==> config.mk <==
export PLATFORM = asap7
export DESIGN_NAME = alu_design
export DESIGN_NICKNAME = d
export VERILOG_FILES = /design/src/rtl/alu_design.sv
export SDC_FILE = /design/constraint.sdc
export NUM_CORES = 1
export LEC_CHECK = 0
export BUFFER_PORTS_ARGS = -buffer_cell BUFx2_ASAP7_75t_R
export CORE_MARGIN = 1
export CORE_UTILIZATION = 35
export CORNER = TC
export CTS_BUF_LIST = BUFx4_ASAP7_75t_R BUFx8_ASAP7_75t_R
export CTS_CLUSTER_DIAMETER = 20
export DETAILED_ROUTE_END_ITERATION = 8
export MAX_ROUTING_LAYER = M5
export PLACE_DENSITY = 0.5
export SYNTH_ARGS = -nofsm -noshare
export SYNTH_HDL_FRONTEND = slang
export SYNTH_SLANG_ARGS = --single-unit
==> constraint.sdc <==
# times in ps, capacitances in fF
create_clock -name clk -period 1820 [get_ports clk]
set_input_delay 0 -clock clk [delete_from_list [all_inputs] [get_ports clk]]
set_output_delay 0 -clock clk [all_outputs]
set_load 0.5 [all_outputs]
==> src/rtl/alu_design.sv <==
// Registered ALU with arithmetic and logical command sets. Two-operand commands
// may receive their operands in separate cycles. Multiplies add one cycle of latency.
module alu_design #(
    parameter int N     = 8,
    parameter int CMD_W = 4
) (
    input  logic             clk,
    input  logic             rst_n,
    input  logic [N-1:0]     opa,
    input  logic [N-1:0]     opb,
    input  logic             cin,
    input  logic             ce,
    input  logic             mode,
    input  logic [CMD_W-1:0] cmd,
    input  logic [1:0]       inp_valid,
    output logic [2*N-1:0]   res,
    output logic             cout,
    output logic             oflow,
    output logic             g,
    output logic             l,
    output logic             e,
    output logic             err
);

    localparam int SH_W = $clog2(N);
    localparam int OUT_W = 2*N + 6;

    localparam logic [1:0] ST_IDLE = 2'd0;
    localparam logic [1:0] ST_WAIT = 2'd1;
    localparam logic [1:0] ST_MUL  = 2'd2;

    localparam logic [1:0] SEL_ALU = 2'd0;
    localparam logic [1:0] SEL_ERR = 2'd1;
    localparam logic [1:0] SEL_MUL = 2'd2;

    function automatic logic need_a_f(input logic m, input logic [CMD_W-1:0] c);
        if (m) return (c == 4'd4) || (c == 4'd5);
        else   return (c == 4'd6) || (c == 4'd8) || (c == 4'd9);
    endfunction

    function automatic logic need_b_f(input logic m, input logic [CMD_W-1:0] c);
        if (m) return (c == 4'd6) || (c == 4'd7);
        else   return (c == 4'd7) || (c == 4'd10) || (c == 4'd11);
    endfunction

    function automatic logic two_op_f(input logic m, input logic [CMD_W-1:0] c);
        if (m) return (c <= 4'd3) || ((c >= 4'd8) && (c <= 4'd12));
        else   return (c <= 4'd5) || (c == 4'd12) || (c == 4'd13);
    endfunction

    function automatic logic is_mul_f(input logic m, input logic [CMD_W-1:0] c);
        return m && ((c == 4'd9) || (c == 4'd10));
    endfunction

    logic [1:0]       state_r, state_nxt_s;
    logic [3:0]       cnt_r, cnt_nxt_s;
    logic [N-1:0]     a_r, b_r;
    logic [CMD_W-1:0] cmd_r;
    logic             mode_r, cin_r, wait_b_r;
    logic [2*N-1:0]   mul_res_r;
    logic [OUT_W-1:0] out_r, out_nxt_s;

    logic             latch_s, mul_cap_s, out_ld_s, partner_s, missing_s;
    logic [1:0]       out_sel_s;

    logic             sel_mode_s, sel_cin_s;
    logic [CMD_W-1:0] sel_cmd_s;
    logic [N-1:0]     sel_a_s, sel_b_s;

    logic [2*N-1:0]   alu_res_s;
    logic             alu_cout_s, alu_oflow_s, alu_g_s, alu_l_s, alu_e_s, alu_err_s;
    logic [N:0]       wide_s;
    logic [N-1:0]     narrow_s;
    logic [2*N-1:0]   rot_s;
    logic [SH_W-1:0]  sh_s;
    logic             rot_err_s;

    assign partner_s = wait_b_r ? inp_valid[1] : inp_valid[0];
    assign missing_s = (need_a_f(mode, cmd) && !inp_valid[0]) ||
                       (need_b_f(mode, cmd) && !inp_valid[1]);

    // Operand source: live inputs when idle, latched half plus arriving half while waiting
    always_comb begin
        if (state_r == ST_WAIT) begin
            sel_mode_s = mode_r;
            sel_cmd_s  = cmd_r;
            sel_cin_s  = cin_r;
            sel_a_s    = wait_b_r ? a_r : opa;
            sel_b_s    = wait_b_r ? opb : b_r;
        end else begin
            sel_mode_s = mode;
            sel_cmd_s  = cmd;
            sel_cin_s  = cin;
            sel_a_s    = opa;
            sel_b_s    = opb;
        end
    end

    // Combinational ALU core
    always_comb begin
        alu_res_s   = '0;
        alu_cout_s  = 1'b0;
        alu_oflow_s = 1'b0;
        alu_g_s     = 1'b0;
        alu_l_s     = 1'b0;
        alu_e_s     = 1'b0;
        alu_err_s   = 1'b0;
        wide_s      = '0;
        narrow_s    = '0;
        rot_s       = '0;
        sh_s        = sel_b_s[SH_W-1:0];
        rot_err_s   = (sel_b_s >> SH_W) != '0;
        if (sel_mode_s) begin
            case (sel_cmd_s)
                4'd0: begin
                    wide_s     = {1'b0, sel_a_s} + {1'b0, sel_b_s};
                    alu_res_s  = (2*N)'(wide_s);
                    alu_cout_s = wide_s[N];
                end
                4'd1: begin
                    narrow_s    = sel_a_s - sel_b_s;
                    alu_res_s   = (2*N)'(narrow_s);
                    alu_oflow_s = sel_a_s < sel_b_s;
                end
                4'd2: begin
                    wide_s     = {1'b0, sel_a_s} + {1'b0, sel_b_s} + {{N{1'b0}}, sel_cin_s};
                    alu_res_s  = (2*N)'(wide_s);
                    alu_cout_s = wide_s[N];
                end
                4'd3: begin
                    narrow_s    = sel_a_s - sel_b_s - {{(N-1){1'b0}}, sel_cin_s};
                    alu_res_s   = (2*N)'(narrow_s);
                    alu_oflow_s = {1'b0, sel_a_s} < ({1'b0, sel_b_s} + {{N{1'b0}}, sel_cin_s});
                end
                4'd4: begin
                    wide_s     = {1'b0, sel_a_s} + {{N{1'b0}}, 1'b1};
                    alu_res_s  = (2*N)'(wide_s);
                    alu_cout_s = wide_s[N];
                end
                4'd5: begin
                    narrow_s  = sel_a_s - {{(N-1){1'b0}}, 1'b1};
                    alu_res_s = (2*N)'(narrow_s);
                end
                4'd6: begin
                    wide_s     = {1'b0, sel_b_s} + {{N{1'b0}}, 1'b1};
                    alu_res_s  = (2*N)'(wide_s);
                    alu_cout_s = wide_s[N];
                end
                4'd7: begin
                    narrow_s  = sel_b_s - {{(N-1){1'b0}}, 1'b1};
                    alu_res_s = (2*N)'(narrow_s);
                end
                4'd8: begin
                    alu_g_s = sel_a_s > sel_b_s;
                    alu_l_s = sel_a_s < sel_b_s;
                    alu_e_s = sel_a_s == sel_b_s;
                end
                4'd9: alu_res_s = ((2*N)'(sel_a_s) + (2*N)'(1'b1)) * ((2*N)'(sel_b_s) + (2*N)'(1'b1));
                4'd10: alu_res_s = (2*N)'({sel_a_s, 1'b0}) * (2*N)'(sel_b_s);
                4'd11: begin
                    narrow_s    = sel_a_s + sel_b_s;
                    alu_res_s   = (2*N)'(narrow_s);
                    alu_oflow_s = (sel_a_s[N-1] == sel_b_s[N-1]) && (narrow_s[N-1] != sel_a_s[N-1]);
                    alu_g_s     = $signed(sel_a_s) > $signed(sel_b_s);
                    alu_l_s     = $signed(sel_a_s) < $signed(sel_b_s);
                    alu_e_s     = sel_a_s == sel_b_s;
                end
                4'd12: begin
                    narrow_s    = sel_a_s - sel_b_s;
                    alu_res_s   = (2*N)'(narrow_s);
                    alu_oflow_s = (sel_a_s[N-1] != sel_b_s[N-1]) && (narrow_s[N-1] != sel_a_s[N-1]);
                    alu_g_s     = $signed(sel_a_s) > $signed(sel_b_s);
                    alu_l_s     = $signed(sel_a_s) < $signed(sel_b_s);
                    alu_e_s     = sel_a_s == sel_b_s;
                end
                default: alu_err_s = 1'b1;
            endcase
        end else begin
            case (sel_cmd_s)
                4'd0:  narrow_s = sel_a_s & sel_b_s;
                4'd1:  narrow_s = ~(sel_a_s & sel_b_s);
                4'd2:  narrow_s = sel_a_s | sel_b_s;
                4'd3:  narrow_s = ~(sel_a_s | sel_b_s);
                4'd4:  narrow_s = sel_a_s ^ sel_b_s;
                4'd5:  narrow_s = ~(sel_a_s ^ sel_b_s);
                4'd6:  narrow_s = ~sel_a_s;
                4'd7:  narrow_s = ~sel_b_s;
                4'd8:  narrow_s = sel_a_s >> 1'b1;
                4'd9:  narrow_s = sel_a_s << 1'b1;
                4'd10: narrow_s = sel_b_s >> 1'b1;
                4'd11: narrow_s = sel_b_s << 1'b1;
                4'd12: begin
                    rot_s     = {sel_a_s, sel_a_s} << sh_s;
                    narrow_s  = rot_s[2*N-1:N];
                    alu_err_s = rot_err_s;
                end
                4'd13: begin
                    rot_s     = {sel_a_s, sel_a_s} >> sh_s;
                    narrow_s  = rot_s[N-1:0];
                    alu_err_s = rot_err_s;
                end
                default: alu_err_s = 1'b1;
            endcase
            alu_res_s = (2*N)'(narrow_s);
        end
    end

    // Sequencing: idle issue, split-operand wait with 16-cycle window, multiply delay
    always_comb begin
        state_nxt_s = state_r;
        cnt_nxt_s   = cnt_r;
        latch_s     = 1'b0;
        mul_cap_s   = 1'b0;
        out_ld_s    = 1'b0;
        out_sel_s   = SEL_ALU;
        case (state_r)
            ST_IDLE: begin
                if (inp_valid == 2'b00) begin
                    state_nxt_s = ST_IDLE;
                end else if (two_op_f(mode, cmd) && (inp_valid != 2'b11)) begin
                    latch_s     = 1'b1;
                    cnt_nxt_s   = 4'd1;
                    state_nxt_s = ST_WAIT;
                end else if (missing_s) begin
                    out_ld_s  = 1'b1;
                    out_sel_s = SEL_ERR;
                end else if (is_mul_f(mode, cmd)) begin
                    mul_cap_s   = 1'b1;
                    state_nxt_s = ST_MUL;
                end else begin
                    out_ld_s = 1'b1;
                end
            end
            ST_WAIT: begin
                if (partner_s) begin
                    if (is_mul_f(mode_r, cmd_r)) begin
                        mul_cap_s   = 1'b1;
                        state_nxt_s = ST_MUL;
                    end else begin
                        out_ld_s    = 1'b1;
                        state_nxt_s = ST_IDLE;
                    end
                end else if (cnt_r == 4'd15) begin
                    out_ld_s    = 1'b1;
                    out_sel_s   = SEL_ERR;
                    state_nxt_s = ST_IDLE;
                end else begin
                    cnt_nxt_s = cnt_r + 4'd1;
                end
            end
            ST_MUL: begin
                out_ld_s    = 1'b1;
                out_sel_s   = SEL_MUL;
                state_nxt_s = ST_IDLE;
            end
            default: state_nxt_s = ST_IDLE;
        endcase
    end

    // Next output word {res, cout, oflow, g, l, e, err}
    always_comb begin
        case (out_sel_s)
            SEL_ALU: out_nxt_s = {alu_res_s, alu_cout_s, alu_oflow_s, alu_g_s, alu_l_s, alu_e_s, alu_err_s};
            SEL_ERR: out_nxt_s = {{(2*N){1'b0}}, 6'b000001};
            SEL_MUL: out_nxt_s = {mul_res_r, 6'b000000};
            default: out_nxt_s = '0;
        endcase
    end

    // State, operand latches and output register; ce=0 freezes everything
    always_ff @(posedge clk or negedge rst_n) begin
        if (!rst_n) begin
            state_r   <= ST_IDLE;
            cnt_r     <= 4'd0;
            a_r       <= '0;
            b_r       <= '0;
            cmd_r     <= '0;
            mode_r    <= 1'b0;
            cin_r     <= 1'b0;
            wait_b_r  <= 1'b0;
            mul_res_r <= '0;
            out_r     <= '0;
        end else if (ce) begin
            state_r <= state_nxt_s;
            cnt_r   <= cnt_nxt_s;
            if (latch_s) begin
                a_r      <= opa;
                b_r      <= opb;
                cmd_r    <= cmd;
                mode_r   <= mode;
                cin_r    <= cin;
                wait_b_r <= inp_valid[0];
            end
            if (mul_cap_s) begin
                mul_res_r <= alu_res_s;
            end
            if (out_ld_s) begin
                out_r <= out_nxt_s;
            end
        end
    end

    assign {res, cout, oflow, g, l, e, err} = out_r;

endmodule

==> results.cfg <==
[outcome]
status = finished clean

[clock_tree]
numCtsBuffers = 9
cts_resized = 0
clk_latency_ps = 58
clock_sinks = 67
cts_max_level = 3
root_buffer = BUFx8
clk_path_buf_depth = 2
postCtsSetupBuffers = 0
clk_pin_slew_ps = 17
cts_tree = built

[sta]
slew_viol_final = 0
worstMarginPinSlew_ps = 241.5
hold_viol_final = 0
fmax_ghz = 0.7609
finClkSkew_ps = 4.981
period_share_pct = 72.21
max-slew-margin-rel_pct = 24.54
setup_viol = 0
rsz0062_at_grt = false
min_period_ps = 1314
final.setup.tns_ps = 0

[final_layout]
drive_gt1_share_pct = 36.51
nets = 1692
area_delta_synth_final_pct = 6.847
antenna_cells = 0

[logic_synthesis]
synth_area_um2 = 174.0
synthCells = 1484
ys_types = 48
syn_area_per_cell_um2 = 0.1172
yosys_warnings = 1
yosysSeqAreaShare_pct = 14.60
synth_flop_cell = DFFASRHQNx1
synth-seq-cells = 67
async_reset_ff_share_pct = 100.0

[route]
wire_per_inst_um = 2.909
drtIter0Drc = 421
wl_m2_um = 2042
m4WireLength_um = 427
wl_m3_um = 2555
wl_um = 5114
drc = 0
vias_per_cell = 8.217
vias = 14450
drtAntennaViolNets = 0
first_pass_iters = 6

[placed_design]
hpwl_um = 3748
port_buffers = 48
routabilityCongestion = 0.6765

[grt]
grt_pass1_vias = 12870
grt_pass1_wl_um = 7610
overflow = 0
grt_max_degree = 51
track_usage_pct = 13.56

[worst_hold_path]
min_path_type = in2reg

[die]
dieArea_um2 = 590.2
initial_utilization_pct = 35.32
fp.coreArea_um2 = 492.6
dieWidth_um = 24.29
rows = 82
pin_count = 49
fp.dieH_um = 24.29

[worst_setup_path]
worstPathArrival_ps = 1351
critPathMaxFanout = 27
critPathRequiredTime_ps = 1857
start_kind = register
crit_type = reg2reg
end_kind = register

[flow_run]
drv_cap = 0
## per-stage QoR
stage                     utilization (%)  area (um2)  std cells  setup slack [ps]  hold slack [ps]
after floorplan                         -       176.9       1550             782.2           -21.16
after global placement              36.24       178.5       1674             531.6            14.71
after detailed placement            36.24       178.5       1674             521.4            15.29
after CTS                           37.74       185.9       1758             516.2            1.368
after global routing                37.74       185.9       1758             456.6            5.373
final                               37.74       185.9       1758             505.7            7.331
## cells by family (layout without fill, tap and decap cells)
logic type               Yosys count  count (layout)  synth area share [%]
AND/OR/NAND/NOR                  474             474                 24.61
AO/OA/AOI/OAI                    414             414                 28.03
buffers and inverters            290             334                 9.387
XOR/XNOR                         130             130                 12.02
adder cells (fa/ha/maj)          108             108                 11.33
flip-flops                        67              67                 14.60
other                              1              67               0.02514
## registers in the layout, summed over array words and instances, names as in the netlist, 2 cells and up
register	cells
a_r	8
b_r	8
cmd_r	4
cnt_r	4
mul_res_r	16
out_r	22
state_r	2
## layout make-up
type	count	area [um2]
Clock buffer	9	1.575
Inverter	186	8.311
Fill cell	2530	306.7
Timing Repair Buffer	132	9.856
Tie cell	67	2.931
Tap cell	164	4.782
Multi-Input combinational cell	1126	132.2
Sequential cell	67	25.40
Clock inverter	7	0.8311
## critical path, cell delays in order, from the launching register on
cell and delay [ps]:
DFFASRHQNx1 129, INVx1 98, OR4x1 60, AND2x2 60, INVx1 91, BUFx3 60
AND2x2 31, XNOR2x2 49, AND2x2 31, FAx1 40, INVx1 18, FAx1 68
XOR2x2 48, FAx1 65, FAx1 46, FAx1 38, MAJx2 40, MAJx2 31
MAJx2 30, MAJx2 34, OA21x2 27, OA21x2 24, OA22x2 28, AND2x2 22
OA33x2 37, AO211x2 25, OA211x2 36, OAI21x1 12
## synthesized netlist by cell type, types with 32 or more instances
library cell  number  share of area [%]
OA21x2            62                3.6
OR4x1             34                2.0
AND2x2           109                5.5
FAx1              76                8.9
AO21x1           124                6.2
OR3x1             54                2.7
MAJx2             32                2.4
NAND2x1           93                4.7
OA211x2           40                2.7
XNOR2x2           96                8.9
AND3x1            53                2.7
INVx1            181                4.6
DFFASRHQNx1       67                 15
BUFx2             98                4.1
AO221x1           49                4.1
NOR2x1            73                3.7
## layer usage
metal	up-vias	GRT usage, %	share of wire, %
M1	5139	-	-
M2	8366	24.84	40
M3	857	21.67	50
M4	83	2.430	8.3
M5	0	1.402	1.7
M6	0	-	0
M7	-	-	0
## cells in the final DEF (no fill, tap or decap), drive strengths merged, types with 8 or more instances in the layout
cell	netlist	final
OAI21	25	25
AND3	53	53
AOI21	16	16
TIEHI	1	67
AO21	124	124
OR3	54	54
INV	186	192
OR2	24	24
XNOR2	100	100
NAND2	94	94
AND2	109	109
BUF	104	141
AO22	23	23
DFFASRHQN	67	67
OA211	40	40
NOR2	73	73
AOI22	9	9
MAJ	32	32
AO221	49	49
XOR2	30	30
OR5	8	8
OA21	62	62
OR4	34	34
AO32	25	25
AO31	12	12
FA	76	76
AO222	9	9
AND4	18	18
## worst paths after layout
check,cells after the start,startpoint,slack (ps),endpoint
min reg2reg,1,out_r[20],56,out_r[20]
min,4,cmd[2],7,cmd_r[2]
max reg2reg,27,wait_b_r,506,mul_res_r[15]
max,27,wait_b_r,506,mul_res_r[15]
min in group asynchronous,5,rst_n,14,out_r[20]
max in group asynchronous,5,rst_n,1731,a_r[5]
## what timing repair did
| item | CTS | global route |
|---|---|---|
| hold buffers | 68 | 0 |
| setup endpoints to repair | 0 | 0 |
| hold endpoints to repair | 44 | 0 |
Power is left out: the tool's default activity adds up to more than one toggle a clock period on the data nets, which glitch-free logic cannot reach.
